===== config.mk =====
export PLATFORM = ihp-sg13g2
export DESIGN_NAME = cdb_arbiter_flat
export DESIGN_NICKNAME = d
export VERILOG_FILES = /design/src/rtl/cdb_if.sv /design/src/rtl/cdb_arbiter.sv /design/src/flat_wrapper.sv
export SDC_FILE = /design/constraint.sdc
export NUM_CORES = 1
export LEC_CHECK = 0
export BUFFER_PORTS_ARGS = -buffer_cell sg13g2_buf_2
export CAP_MARGIN = 20
export CORE_MARGIN = 24
export CORE_UTILIZATION = 61
export CTS_BUF_LIST = sg13g2_buf_2
export DETAILED_ROUTE_END_ITERATION = 10
export PLACE_DENSITY_LB_ADDON = 0.15
export SYNTH_ARGS = -nofsm -noshare
export SYNTH_HDL_FRONTEND = slang
export SYNTH_SLANG_ARGS = --single-unit

===== constraint.sdc =====
create_clock -name clk -period 1.6 [get_ports clk]
set_input_delay 0.32 -clock clk [delete_from_list [all_inputs] [get_ports clk]]
set_output_delay 0.32 -clock clk [all_outputs]
set_load 0.02 [all_outputs]

===== src/rtl/cdb_if.sv =====
// cdb_if: the ALU/LSB result push ports and the registered common data bus
// that leaves cdb_arbiter. The arbiter uses the slave modport.
interface cdb_if #(
  parameter int TAG_W  = 4,
  parameter int DATA_W = 32
);
  logic              alu_flag;
  logic [TAG_W-1:0]  alu_reorder;
  logic [DATA_W-1:0] alu_val;
  logic              alu_full;

  logic              lsb_flag;
  logic [TAG_W-1:0]  lsb_reorder;
  logic [DATA_W-1:0] lsb_val;
  logic              lsb_full;

  logic              cdb_flag;
  logic [TAG_W-1:0]  cdb_reorder;
  logic [DATA_W-1:0] cdb_val;
  logic              cdb_src;

  modport master (
    output alu_flag, alu_reorder, alu_val,
    input  alu_full,
    output lsb_flag, lsb_reorder, lsb_val,
    input  lsb_full,
    input  cdb_flag, cdb_reorder, cdb_val, cdb_src
  );

  modport slave (
    input  alu_flag, alu_reorder, alu_val,
    output alu_full,
    input  lsb_flag, lsb_reorder, lsb_val,
    output lsb_full,
    output cdb_flag, cdb_reorder, cdb_val, cdb_src
  );
endinterface


===== src/rtl/cdb_arbiter.sv =====
// cdb_arbiter: per-producer result FIFOs (ALU, LSB) drained one entry per cycle onto a registered CDB.
// Optional macro CDB_LSB_PRIORITY_EN selects fixed LSB-first priority instead of round-robin.
module cdb_arbiter #(
  parameter int FIFO_DEPTH = 4,
  parameter int TAG_W      = 4,
  parameter int DATA_W     = 32
) (
  input  logic clk,
  input  logic rst,
  input  logic rdy,
  input  logic clr,
  cdb_if.slave bus
);
  localparam int PTR_W = $clog2(FIFO_DEPTH);
  localparam int CNT_W = PTR_W + 1;
  localparam int ENT_W = TAG_W + DATA_W;
  localparam logic [CNT_W-1:0] CNT_FULL = CNT_W'(FIFO_DEPTH);

  // Index 0 is the ALU FIFO, index 1 the LSB FIFO; this also matches cdb_src.
  logic             advance;
  logic [1:0]       in_flag;
  logic [1:0]       full;
  logic [1:0]       nonempty;
  logic [1:0]       push;
  logic [1:0]       pop;
  logic [ENT_W-1:0] in_entry   [2];
  logic [ENT_W-1:0] head_entry [2];

  logic grant_valid;
  logic grant_sel;

  logic              cdb_flag_reg;
  logic [TAG_W-1:0]  cdb_reorder_reg;
  logic [DATA_W-1:0] cdb_val_reg;
  logic              cdb_src_reg;

  assign advance     = rdy & ~clr;
  assign in_flag     = {bus.lsb_flag, bus.alu_flag};
  assign in_entry[0] = {bus.alu_reorder, bus.alu_val};
  assign in_entry[1] = {bus.lsb_reorder, bus.lsb_val};

  genvar gi;
  generate
    for (gi = 0; gi < 2; gi++) begin : g_fifo
      logic [ENT_W-1:0] mem [FIFO_DEPTH];
      logic [PTR_W-1:0] head_reg;
      logic [PTR_W-1:0] tail_reg;
      logic [CNT_W-1:0] count_reg;
      logic [CNT_W-1:0] count_next;

      // full ignores a same-cycle pop, so a full FIFO never takes a push.
      assign full[gi]       = (count_reg == CNT_FULL);
      assign nonempty[gi]   = (count_reg != '0);
      assign push[gi]       = advance & in_flag[gi] & ~full[gi];
      assign head_entry[gi] = mem[head_reg];

      always_comb begin
        count_next = count_reg;
        if (push[gi] && !pop[gi]) begin
          count_next = count_reg + CNT_W'(1);
        end else if (!push[gi] && pop[gi]) begin
          count_next = count_reg - CNT_W'(1);
        end
      end

      always_ff @(posedge clk) begin
        if (push[gi]) begin
          mem[tail_reg] <= in_entry[gi];
        end
      end

      // Depth is a power of two, so the pointers wrap by plain overflow.
      always_ff @(posedge clk) begin
        if (rst) begin
          head_reg  <= '0;
          tail_reg  <= '0;
          count_reg <= '0;
        end else if (rdy) begin
          if (clr) begin
            head_reg  <= '0;
            tail_reg  <= '0;
            count_reg <= '0;
          end else begin
            if (push[gi]) begin
              tail_reg <= tail_reg + PTR_W'(1);
            end
            if (pop[gi]) begin
              head_reg <= head_reg + PTR_W'(1);
            end
            count_reg <= count_next;
          end
        end
      end
    end
  endgenerate

`ifdef CDB_LSB_PRIORITY_EN
  // Loads tend to unblock more dependents, so the LSB always wins.
  always_comb begin
    grant_valid = |nonempty;
    grant_sel   = nonempty[1];
  end
`else
  // rr_last_reg remembers the winner of the last contention; 1 at reset so the ALU wins first.
  logic rr_last_reg;

  always_comb begin
    grant_valid = 1'b0;
    grant_sel   = 1'b0;
    unique case (nonempty)
      2'b01: begin
        grant_valid = 1'b1;
        grant_sel   = 1'b0;
      end
      2'b10: begin
        grant_valid = 1'b1;
        grant_sel   = 1'b1;
      end
      2'b11: begin
        grant_valid = 1'b1;
        grant_sel   = ~rr_last_reg;
      end
      default: begin
        grant_valid = 1'b0;
        grant_sel   = 1'b0;
      end
    endcase
  end

  always_ff @(posedge clk) begin
    if (rst) begin
      rr_last_reg <= 1'b1;
    end else if (advance && (nonempty == 2'b11)) begin
      rr_last_reg <= grant_sel;
    end
  end
`endif

  assign pop[0] = advance & grant_valid & ~grant_sel;
  assign pop[1] = advance & grant_valid & grant_sel;

  // The CDB register doubles as the registered read port of the FIFO storage.
  always_ff @(posedge clk) begin
    if (rst) begin
      cdb_flag_reg    <= 1'b0;
      cdb_reorder_reg <= '0;
      cdb_val_reg     <= '0;
      cdb_src_reg     <= 1'b0;
    end else if (rdy) begin
      if (clr) begin
        cdb_flag_reg <= 1'b0;
      end else if (grant_valid) begin
        cdb_flag_reg                   <= 1'b1;
        {cdb_reorder_reg, cdb_val_reg} <= head_entry[grant_sel];
        cdb_src_reg                    <= grant_sel;
      end else begin
        cdb_flag_reg <= 1'b0;
      end
    end
  end

  assign bus.alu_full    = full[0];
  assign bus.lsb_full    = full[1];
  assign bus.cdb_flag    = cdb_flag_reg;
  assign bus.cdb_reorder = cdb_reorder_reg;
  assign bus.cdb_val     = cdb_val_reg;
  assign bus.cdb_src     = cdb_src_reg;
endmodule


===== src/flat_wrapper.sv =====
// flat-port wrapper written by rule: the top's interface ports become plain ports
module cdb_arbiter_flat 
#(
  parameter int FIFO_DEPTH = 4,
  parameter int TAG_W      = 4,
  parameter int DATA_W     = 32
)
  (clk, rst, rdy, clr, bus_alu_flag, bus_alu_reorder, bus_alu_val, bus_alu_full, bus_lsb_flag, bus_lsb_reorder, bus_lsb_val, bus_lsb_full, bus_cdb_flag, bus_cdb_reorder, bus_cdb_val, bus_cdb_src);
  cdb_if #(.TAG_W(TAG_W), .DATA_W(DATA_W)) bus_i ();
  input  logic clk;
  input  logic rst;
  input  logic rdy;
  input  logic clr;
  input wire logic [$bits(bus_i.alu_flag)-1:0] bus_alu_flag;
  input wire logic [$bits(bus_i.alu_reorder)-1:0] bus_alu_reorder;
  input wire logic [$bits(bus_i.alu_val)-1:0] bus_alu_val;
  output wire logic [$bits(bus_i.alu_full)-1:0] bus_alu_full;
  input wire logic [$bits(bus_i.lsb_flag)-1:0] bus_lsb_flag;
  input wire logic [$bits(bus_i.lsb_reorder)-1:0] bus_lsb_reorder;
  input wire logic [$bits(bus_i.lsb_val)-1:0] bus_lsb_val;
  output wire logic [$bits(bus_i.lsb_full)-1:0] bus_lsb_full;
  output wire logic [$bits(bus_i.cdb_flag)-1:0] bus_cdb_flag;
  output wire logic [$bits(bus_i.cdb_reorder)-1:0] bus_cdb_reorder;
  output wire logic [$bits(bus_i.cdb_val)-1:0] bus_cdb_val;
  output wire logic [$bits(bus_i.cdb_src)-1:0] bus_cdb_src;
  assign bus_i.alu_flag = bus_alu_flag;
  assign bus_i.alu_reorder = bus_alu_reorder;
  assign bus_i.alu_val = bus_alu_val;
  assign bus_alu_full = bus_i.alu_full;
  assign bus_i.lsb_flag = bus_lsb_flag;
  assign bus_i.lsb_reorder = bus_lsb_reorder;
  assign bus_i.lsb_val = bus_lsb_val;
  assign bus_lsb_full = bus_i.lsb_full;
  assign bus_cdb_flag = bus_i.cdb_flag;
  assign bus_cdb_reorder = bus_i.cdb_reorder;
  assign bus_cdb_val = bus_i.cdb_val;
  assign bus_cdb_src = bus_i.cdb_src;
  cdb_arbiter #(.FIFO_DEPTH(FIFO_DEPTH), .TAG_W(TAG_W), .DATA_W(DATA_W)) u_core (.clk(clk), .rst(rst), .rdy(rdy), .clr(clr), .bus(bus_i));
endmodule

* After elaboration in Yosys (flattened, before gate mapping)
Memories as Yosys holds them, arrays and structs flattened. A register that Yosys moved wholly into a read port is not among the register bits.
Index checks and enable logic that the tools add are counted.
W data, S select, Z words.
** Word-level totals
- Register bits after elaboration :: 53
- Latch bits :: 0
- Bits in writable memories :: 288
- Bits in read-only memories :: 0
- Output and inout bits :: 40
- Word-level logic and storage cells :: 95
- Memories :: 2
** Operators by class
- Add/subtract/negate cells :: 8
- $mul :: 0
- Div/mod/pow operators :: 0
- Magnitude comparators :: 1
- Equal/unequal tests :: 5
- Shift-type cells :: 0
- Mux-type cells :: 29
- Bitwise gates (word level) :: 14
- Reduce and logical (&&, ||, !) cells :: 25
** Memory list
- u_core.g_fifo[0].mem :: words 4, bits a word 36, rd ports 1, clocked after memory_dff 1, write ports 1, RTL line cdb_arbiter.sv:45 : logic [ENT_W-1:0] mem [FIFO_DEPTH];
- u_core.g_fifo[1].mem :: words 4, bits a word 36, rd ports 1, clocked after memory_dff 1, write ports 1, RTL line cdb_arbiter.sv:45
** Operators with widths (count)
- $mux W36 :: 3
- $mux W2 :: 12
- $mux W3 :: 6
- $reduce_and A2 Y1 :: 6
- $reduce_bool A3 Y1 :: 4
- $add A2 B1 Y2 const B :: 4
- $and A1 B1 Y1 :: 8
- $reduce_bool A2 Y1 :: 4
- $mux W1 :: 7
- $add A3 B1 Y3 const B :: 2
- $eq A3 B3 Y1 const B :: 2
- $sub A3 B1 Y3 const B :: 2
- $logic_and A1 B1 Y1 :: 5
- $not A1 Y1 :: 5
- $eq A2 B2 Y1 const B :: 2
- $logic_not A1 Y1 :: 4
- $reduce_and A3 Y1 :: 1
- $reduce_or A3 Y1 :: 1
- $eq A2 B1 Y1 const B :: 1
- $ge A2 B2 Y1 const B :: 1
- $not A1 Y2 :: 1
- $pmux W1 S2 :: 1

* Longest topological paths before layout
Gate-level depths: netlist of run 1.
- Depth in word-level cells :: 10
- Depth in mapped cells :: 9
- Gate-level depth less buffers :: 6

* Least setup slack after synthesis of run 1
Ideal clock, no wire load.
- Kind :: input -> register
- From :: in rdy
- To :: mem u_core.g_fifo[1].mem[0][10] in the netlist's numbering
- Library setup time :: 0.122 ns
- Arrival :: 1.110 ns
- Path slack :: 0.369 ns
- Cell stages on the path :: 8
- Path buffers :: 4
- Cells stage by stage :: buf_8 > nor2b_2 > buf_4 > nand2_2 > nor3_2 > buf_4 > buf_8 > mux2_1
** On the way
- Longest elaborated chain between the ends :: 5
** RTL lines
- start: declaration :: RTL line flat_wrapper.sv:12 : input logic rdy;
- $and A1 B1 Y1 :: RTL line cdb_arbiter.sv:37 : assign advance = rdy & ~clr;
- $and A1 B1 Y1 (2 in series) :: RTL line cdb_arbiter.sv:54 : assign push[gi] = advance & in_flag[gi] & ~full[gi];
- $mux W1 :: RTL line cdb_arbiter.sv:67 : if (push[gi]) begin
- $mux W1 (not written as such) :: RTL line cdb_arbiter.sv:68 : mem[tail_reg] <= in_entry[gi];
- end: declaration :: RTL line cdb_arbiter.sv:45
No other way between the ends.

* Worst setup path after layout of run 1
- From :: reg u_core.g_fifo[0].count_reg[1]
- To :: mem u_core.g_fifo[0].mem[3][32] in the netlist's numbering
** On the way
- Longest elaborated chain between the ends :: 5
** RTL lines
- start: declaration :: RTL line cdb_arbiter.sv:48 : logic [CNT_W-1:0] count_reg;
- start signal: assignment :: RTL line cdb_arbiter.sv:90 : count_reg <= count_next;
- $eq A3 B3 Y1 :: RTL line cdb_arbiter.sv:52 : assign full[gi] = (count_reg == CNT_FULL);
- $not A1 Y1 :: RTL line cdb_arbiter.sv:54
- $and A1 B1 Y1 :: RTL line cdb_arbiter.sv:54
- $mux W1 :: RTL line cdb_arbiter.sv:67
- $mux W1 (not written as such) :: RTL line cdb_arbiter.sv:68
- end: declaration :: RTL line cdb_arbiter.sv:45
No other way between the ends.

==> results by group, run 1 <==
Layout
  – Post-route insts no fill: 1,736
  – Layout area overhead: 19.0%
  – Nets: 1,769
  – Most frequent cells in the layout: dfrbpq_1, tiehi, mux2_1, buf_2, mux4_1
  – Share of post-route cells with drive strength above 1: 0.159
  – Antenna diodes: 0
  – Max reg flops: 288

Power
  – Part of the power in combinational logic: 0.094
  – Peak supply drop: 6.66 mV
  – Leakage power: 953 nW
  – Sw Share: 0.169
  – Cell-internal power: 0.0150 W
  – Post-layout power: 0.0180 W
  – Flop pwr share: 0.721
  – Power Density: 530 mW/mm²
  – Switch Pwr: 0.00305 W
  – Clk pwr share: 0.185

STA
  – Fmax: 0.690 GHz
  – Slew Viols, Final: 0
  – Final period util: 0.906
  – Min Tclk post-route: 1.45 ns
  – Clk_skew: 0.0360 ns
  – Setup slack after layout: 0.151 ns
  – RSZ-0062 raised after global routing: no
  – Final setup fails: 0
  – Hold Violations, Final: 0
  – Post-route setup TNS: 0 ns
  – Max-fanout violation count: 1
  – Rel. slew slack: 0.862
  – Slew @ Worst Pin: 0.345 ns

Detailed routing
  – Top sig layer: Metal5
  – Routed Antenna Nets: 0
  – Wire per inst: 28.1 µm
  – Via density: 5.50
  – Initial DRC count: 450
  – Routed wl Metal4: 918 µm
  – Final wirelength: 48.7 mm
  – Via Count: 9,540
  – Routed wl Metal3: 21.3 mm
  – Initial DRT Pass Iterations: 5
  – Metal2 wire length: 26.5 mm
  – DRC viols: 0

Synthesis
  – Synth Register Bits: 345
  – Cell variety after synth: 35
  – Avg Cell Area, Syn: 27.8 µm²
  – Netlist Area Pre-Place: 0.0286 mm²
  – Seq/Total Area, Yosys: 0.590
  – Mapped Cells: 1,029
  – Synth warn: 1
  – Post-synth top flop: dfrbpq_1

Job
  – MaxCap Viol Count: 0

GRT
  – Largest net degree at the start of global routing: 17
  – Total grt overflow: 0
  – Initial antenna violation count: 1
  – Global-route wire length before repair: 73.0 mm
  – Vias in the first global route: 10,400
  – GR Util All Layers: 0.0896

Critical path
  – Setup crit end kind: flip-flop
  – Critical path class: flip-flop to flip-flop
  – CP max-delay cell: dfrbpq_1
  – Worst R2R Start: u_core.g_fifo[0].count_reg[1]$_SDFFE_PP0P_
  – Arrival @ worst endpoint: 1.81 ns
  – CP Launch Type: flip-flop
  – Required time of the worst setup path: 1.96 ns
  – Crit path launch: u_core.g_fifo[0].count_reg[1]$_SDFFE_PP0P_
  – Worst path max stage delay: 0.25 ns
  – CP Cell Sequence: or2_1, o21ai_1, nor2_2, nand3_1, buf_4, buf_1, mux2_1
  – Crit path max fanout: 8

Clock network
  – CTS tree: done
  – CTS clock-pin slew for the worst setup and hold paths: 0.06 ns
  – Clk sinks: 345
  – CTS buffer count: 95
  – Setup Buffers After CTS: 0
  – Max clock buf depth: 3
  – Clock root cell: buf_2
  – H-tree depth: 4
  – Worst skew pair latency: 0.50 ns

Place
  – Placed Cells: 1,523
  – Hpwl dp: 37.0 mm
  – Pre-CTS setup slack: 0.0942 ns
  – Port buffer count: 117
  – Gpl congestion: 0.481

Floorplanning
  – Number of well taps: 0
  – Cell Rows: 56
  – Core region area: 0.0458 mm²
  – Die Y: 265 µm
  – Starting Density: 0.625
  – Die width: 265 µm
  – I/O pins: 118
  – Die area: 0.0700 mm²

Worst hold path
  – Type of the tightest min-delay check: input port to flip-flop
  – Hold path start: bus_lsb_val[23]

Run status
  – Failing checks: fanout limit
  – Status: finished, violations left
==> critical path: cells and delay by family (launching register included) <==
family          cells  cell delay, ns
compound gates      1            0.19
flops               1            0.25
simple gates        3            0.33
mux                 1            0.21
buf+inv             2            0.35
==> synth_stat cells (4+ instances only) <==
cell type | instances | area (µm²)
a21oi_1 | 54 | 490
a221oi_1 | 4 | 58.1
a22oi_1 | 40 | 434
buf_1 | 17 | 123
buf_16 | 9 | 408
buf_2 | 17 | 154
buf_4 | 12 | 174
buf_8 | 26 | 613
dfrbpq_1 | 345 | 16900
inv_1 | 8 | 43.5
mux2_1 | 291 | 5280
mux4_1 | 72 | 2740
nand2_1 | 47 | 341
nand2b_1 | 6 | 54.4
nand3b_1 | 4 | 50.8
nor2_1 | 21 | 152
nor2_2 | 5 | 54.4
nor3_1 | 4 | 36.3
o21ai_1 | 16 | 145
==> per-stage QoR <==
step	hold slack [ns]	cell area, µm²	utilization
4_1_cts	0.00921	32900	0.718
3_5_place_dp	0.310	31800	0.694
6_report	0.0833	34100	0.744
5_1_grt	0.00176	34100	0.744
3_3_place_gp	0.308	31800	0.694
2_1_floorplan	0.294	31100	-
==> metal layers <==
metal	track usage	vias to the layer above
Metal1	-	5161
Metal2	0.216	4249
Metal3	0.148	126
Metal4	0.00111	4
Metal5	0	-
==> logic make-up (layout without fill, tap and decap cells) <==
kind of cell / Yosys count / after routing / synth area share
xor gates and xnor gates: 4 / 4 / 0.00203
and+or+nand+nor: 110 / 110 / 0.0333
other: 1 / 345 / 0.000254
muxes: 363 / 363 / 0.280
buffers and inverters: 90 / 453 / 0.0532
DFF: 345 / 345 / 0.590
AOI/OAI and AO/OA: 116 / 116 / 0.0404
==> area by class of cell <==
class | count | area [µm²]
sequential | 345 | 16900
fill | 1850 | 11800
multi-input combinational | 593 | 10200
timing repair buffer | 302 | 3300
tie | 345 | 2500
clock buffer | 97 | 880
clock inverter | 45 | 245
inverter | 9 | 50.8
==> worst paths after layout <==
path,depth (start not counted),end,slack (ns)
worst max-delay path,7,u_core.g_fifo[0].mem[3][32]$_DFFE_PP_,0.15
worst min-delay path,2,u_core.g_fifo[1].mem[3][23]$_DFFE_PP_,0.08
worst max register to register,7,u_core.g_fifo[0].mem[3][32]$_DFFE_PP_,0.15
worst min register to register,1,u_core.g_fifo[0].mem[1][10]$_DFFE_PP_,0.32
==> repair_timing <==
action	CTS	global route
gates resized for setup	0	1
endpoints found under the setup margin	0	1
hold buffers	0	71
endpoints found under the hold margin	0	271
==> power by group through the flow <==
stage	sequential [W]	combinational, W	clock (W)
final	0.0130	0.00169	0.00334
after global routing	0.0131	0.00184	0.00372
after CTS	0.0130	0.00158	0.00333
after detailed placement	0.0132	0.00156	0
after global placement	0.0132	0.00154	0
after floorplan	0.0131	0.00118	0
(Power assumes the default switching activity.)
==> run 2, diff against run 1 <==
CELL_PAD_IN_SITES_DETAIL_PLACEMENT = 2   (was unset)
CELL_PAD_IN_SITES_GLOBAL_PLACEMENT = 2   (was unset)
CORE_UTILIZATION = 47   (was 61)
==> results by group, run 2 (synthesis gave the netlist of run 1 again) <==
Place
  – Hpwl dp: 43.0 mm
  – DP Area: 0.0319 mm²
  – Port buffer count: 117
  – Gpl congestion: 0.473

Layout
  – Commonest non-fill, non-tap cell in the layout: tiehi
  – Antenna diodes: 0
  – Cell area after layout: 0.0343 mm²
  – Max reg flops: 288
  – Nets: 1,780
  – Share of post-route cells with drive strength above 1: 0.175
  – Layout area overhead: 20.0%
  – Most frequent cells in the layout: tiehi, dfrbpq_1, mux2_1, buf_2, dlygate4sd3_1

Run status
  – Status: finished, violations left
  – Failing checks: fanout limit

Critical path
  – R2r setup slk: 0.16 ns
  – Worst path max stage delay: 0.26 ns
  – CP Launch Type: flip-flop
  – Critical R2R Capture: u_core.bus.cdb_val[14]$_SDFFE_PP0P_
  – Worst R2R Start: u_core.g_fifo[1].count_reg[0]$_SDFFE_PP0P_
  – CP max-delay cell: dfrbpq_1
  – CP Cell Sequence: nor2_2, and2_1, buf_2
  – Worst r2r path cells: 7
  – Arrival @ worst endpoint: 1.12 ns
  – Crit path launch: u_core.g_fifo[1].count_reg[1]$_SDFFE_PP0P_
  – Crit path max fanout: 7
  – Critical path class: flip-flop to primary output
  – Setup crit end kind: primary output
  – Required time of the worst setup path: 1.28 ns

GRT
  – Initial antenna violation count: 1
  – Total grt overflow: 0
  – GR Util All Layers: 0.0870
  – Global-route wire length before repair: 86.3 mm
  – Vias in the first global route: 11,300
  – Largest net degree at the start of global routing: 17

Power
  – Power Density: 539 mW/mm²
  – Leakage power: 1770 nW
  – Peak supply drop: 7.50 mV

STA
  – RSZ-0062 raised after global routing: no
  – Clk_skew: 0.0340 ns
  – Slew Viols, Final: 0
  – Hold Violations, Final: 0
  – Rel. slew slack: 0.888
  – Max-fanout violation count: 1
  – Slew @ Worst Pin: 0.281 ns
  – Post-route setup TNS: 0 ns
  – Min Tclk post-route: 1.44 ns
  – Final period util: 0.902
  – Fmax: 0.693 GHz
  – Final setup fails: 0

Detailed routing
  – Initial DRT Pass Iterations: 4
  – Routed Antenna Nets: 0
  – Wire per inst: 32.8 µm
  – Final wirelength: 57.4 mm
  – DRC viols: 0
  – Initial DRC count: 359
  – Via density: 5.53
  – Via Count: 9,656

Floorplanning
  – Die width: 295 µm
  – Cell Rows: 64
  – Number of well taps: 0
  – Die area: 0.0869 mm²
  – I/O pins: 118
  – Die Y: 295 µm
  – Starting Density: 0.480
  – Core region area: 0.0597 mm²

Clock network
  – CTS tree: done
  – Worst skew pair latency: 0.53 ns
  – Setup Buffers After CTS: 0
  – Clk sinks: 345
  – Max clock buf depth: 3
  – CTS clock-pin slew for the worst setup and hold paths: 0.05 ns
  – H-tree depth: 4
  – CTS buffer count: 102
  – Clock root cell: buf_2

Worst hold path
  – Type of the tightest min-delay check: input port to flip-flop
  – Hold path start: bus_lsb_flag
  – Hold path cells: 4
  – Hold Path Sink: u_core.g_fifo[1].count_reg[1]$_SDFFE_PP0P_

Job
  – MaxCap Viol Count: 0
==> run 2: layer usage <==
layer | vias up | track usage | wire length [µm]
Metal1 | 5194 | - | -
Metal2 | 4405 | 0.213 | 31500
Metal3 | 57 | 0.141 | 25200
Metal4 | 0 | 0.00114 | 629
Metal5 | - | 0 | 0
==> run 2: worst max-delay path by stage <==
stage                                                 end  slack [ns]  depth (start not counted)
finish                                       bus_lsb_full        0.16                          3
global placement    u_core.g_fifo[1].mem[1][12]$_DFFE_PP_        0.15                          7
detailed placement    u_core.bus.cdb_val[12]$_SDFFE_PP0P_        0.09                          8
floorplan           u_core.g_fifo[1].mem[0][10]$_DFFE_PP_        0.37                          8
CTS                                          bus_alu_full        0.03                          4
global route          u_core.bus.cdb_val[14]$_SDFFE_PP0P_        0.02                          8
==> run 2: metrics by stage <==
step / cells / hold slack [ns] / util / setup WS, ns / power (W)
6_report: 1747 / 0.0986 / 0.575 / 0.156 / 0.0185
3_3_place_gp: 1525 / 0.308 / 0.535 / 0.149 / 0.0148
2_1_floorplan: 1373 / 0.294 / - / 0.369 / 0.0143
5_1_grt: 1747 / 0.0296 / 0.575 / 0.0199 / 0.0192
4_1_cts: 1732 / 0.0000878 / 0.571 / 0.0260 / 0.0185
3_5_place_dp: 1525 / 0.309 / 0.535 / 0.0863 / 0.0148
==> run 2: cell type report <==
type	count	area, µm²
multi-input cells	593	10200
repair buffers	306	3450
fillers	3227	25300
clock buffers	113	1030
flip-flops and latches	345	16900
tie cells	345	2500
inverters	9	50.8
clock inverters	36	207
==> run 2: worst max-delay path, delay by kind of cell, from the launching register on <==
kind	cells	cell delay (ns)
DFF	1	0.26
and+or+nand+nor	2	0.24
buffers and inverters	1	0.11
==> run 2: timing repair <==
action / 4_1_cts / 5_1_grt
resized for setup: 0 / 5
setup endpoints to repair: 0 / 2
endpoints found under the hold margin: 156 / 60
hold buffers: 58 / 15
==> run 2: power breakdown <==
part           switching [W]  total, W  internal, W
logic               0.000716   0.00174      0.00102
clock network        0.00228   0.00373      0.00145
registers           0.000317    0.0130       0.0127
==> run 3, diff against run 2 <==
--- a/constraint.sdc
+++ b/constraint.sdc
@@ -3,2 +3,2 @@
 set_output_delay 0.32 -clock clk [all_outputs]
-set_load 0.02 [all_outputs]
+set_load 0.05 [all_outputs]
==> results by group, run 3 (synthesis gave the netlist of run 1 again) <==
Critical path
  – CP Cell Sequence: nor2_2, and2_1, buf_2
  – Setup crit end kind: primary output
  – Delay-heaviest family, CP: flip-flops
  – CP max-delay cell: dfrbpq_2
  – Worst path bufs/invs: 1
  – Worst r2r path cells: 7
  – Required time of the worst setup path: 1.28 ns
  – Critical path class: flip-flop to primary output
  – Worst path max stage delay: 0.23 ns
  – CP Launch Type: flip-flop
  – Crit path depth: 3
  – Arrival @ worst endpoint: 1.13 ns
  – Crit path max fanout: 7

Worst hold path
  – Type of the tightest min-delay check: input port to flip-flop
  – Hold path cells: 4

Layout
  – Post-route insts no fill: 1,747
  – Commonest non-fill, non-tap cell in the layout: tiehi
  – Antenna diodes: 0
  – Share of post-route cells with drive strength above 1: 0.175
  – Layout area overhead: 20.0%
  – Most frequent cells in the layout: tiehi, dfrbpq_1, mux2_1, buf_2, dlygate4sd3_1
  – Max reg flops: 288
  – Nets: 1,780

STA
  – Slew @ Worst Pin: 0.283 ns
  – Max-fanout violation count: 1
  – Hold Violations, Final: 0
  – Setup slack after layout: 0.152 ns
  – Final period util: 0.905
  – Min Tclk post-route: 1.45 ns
  – Rel. slew slack: 0.887
  – Clk_skew: 0.0339 ns
  – Slew Viols, Final: 0
  – Fmax: 0.691 GHz
  – Final setup fails: 0

Place
  – Pre-CTS setup slack: 0.0863 ns
  – Hpwl dp: 43.0 mm
  – Gpl congestion: 0.473
  – Port buffer count: 117
  – Placed Cells: 1,525

Power
  – Power Density: 540 mW/mm²
  – Sw Share: 0.182
  – Leakage power: 1770 nW
  – Switch Pwr: 0.00337 W
  – Cell-internal power: 0.0152 W
  – Post-layout power: 0.0186 W
  – Part of the power in combinational logic: 0.097
  – Flop pwr share: 0.702
  – Clk pwr share: 0.201
  – Peak supply drop: 7.53 mV

Clock network
  – Clock root cell: buf_2
  – Max clock buf depth: 3
  – CTS buffer count: 102
  – Clk sinks: 345
  – H-tree depth: 4
  – CTS clock-pin slew for the worst setup and hold paths: 0.05 ns
  – CTS tree: done
  – Worst skew pair latency: 0.53 ns

Run status
  – Failing checks: fanout limit
  – Status: finished, violations left

Floorplanning
  – I/O pins: 118
  – Die width: 295 µm
  – Cell Rows: 64
  – Die area: 0.0869 mm²
  – Number of well taps: 0
  – Die Y: 295 µm
  – Starting Density: 0.480
  – Core region area: 0.0597 mm²

GRT
  – GR Util Metal3: 0.141
  – Total grt overflow: 0
  – Initial antenna violation count: 1
  – Largest net degree at the start of global routing: 17
  – GR Util All Layers: 0.0870
  – Global-route wire length before repair: 86.3 mm
  – Routing usage on Metal4: 0.00114
  – Vias in the first global route: 11,300
  – Top Usage Layer GRT: Metal2
  – Grt Metal2 use: 0.213

Detailed routing
  – Initial DRT Pass Iterations: 4
  – Via Count: 9,659
  – DRC viols: 0
  – Initial DRC count: 395
  – Via density: 5.53
  – Wire per inst: 32.8 µm
  – Routed Antenna Nets: 0
  – Final wirelength: 57.4 mm

Job
  – MaxCap Viol Count: 0
[run 3: power groups by stage]
stage,clock (W),combinational [W],sequential [W]
3_5_place_dp,0,0.00168,0.0132
4_1_cts,0.00374,0.00179,0.0130
3_3_place_gp,0,0.00165,0.0132
2_1_floorplan,0,0.00118,0.0132
5_1_grt,0.00418,0.00197,0.0131
6_report,0.00374,0.00180,0.0130
[run 3: routing by layer]
layer | wire length, µm | vias up
Metal3 | 25200 | 52
Metal4 | 713 | 0
Metal1 | - | 5192
Metal2 | 31500 | 4415
Metal5 | 0 | -
[run 3: cell type report]
type                    instances  area, µm²
flip-flops and latches        345      16900
clock buffers                 113       1030
multi-input cells             593      10200
inverters                       9       50.8
repair buffers                306       3460
fillers                      3226      25300
tie cells                     345       2500
clock inverters                36        207
[run 3: through the flow]
stage / hold slack (ns) / setup TNS (ns) / instance area [µm²] / util
5_1_grt: 0.0301 / -0.000792 / 34400 / 0.576
6_report: 0.0990 / 0 / 34400 / 0.576
4_1_cts: 0.0000878 / 0 / 34100 / 0.571
2_1_floorplan: 0.294 / 0 / 31100 / -
3_5_place_dp: 0.309 / 0 / 31900 / 0.535
3_3_place_gp: 0.308 / 0 / 31900 / 0.535
[run 3: worst register-to-register path: cells and delay by family, from the launching register on]
| family | cells | stage delay, ns |
|---|---|---|
| flip-flops | 1 | 0.21 |
| buffers and inverters | 3 | 0.48 |
| AND/OR/NAND/NOR | 1 | 0.20 |
| AO/OA/AOI/OAI | 3 | 0.41 |
[run 3: worst paths after layout]
path / from / endpoint / slack [ns]
min reg2reg: u_core.g_fifo[0].mem[1][23]$_DFFE_PP_ / u_core.g_fifo[0].mem[1][23]$_DFFE_PP_ / 0.32
max reg2reg: u_core.g_fifo[1].count_reg[0]$_SDFFE_PP0P_ / u_core.bus.cdb_val[14]$_SDFFE_PP0P_ / 0.16
min: bus_lsb_flag / u_core.g_fifo[1].count_reg[1]$_SDFFE_PP0P_ / 0.1
max: u_core.g_fifo[1].count_reg[1]$_SDFFE_PP0P_ / bus_lsb_full / 0.15
[run 3: timing repair]
| action | CTS | global route |
|---|---|---|
| endpoints found under the setup margin | 1 | 3 |
| endpoints found under the hold margin | 156 | 60 |
| setup buffers | 0 | 0 |
| resized for setup | 1 | 5 |
| hold buffers | 58 | 15 |
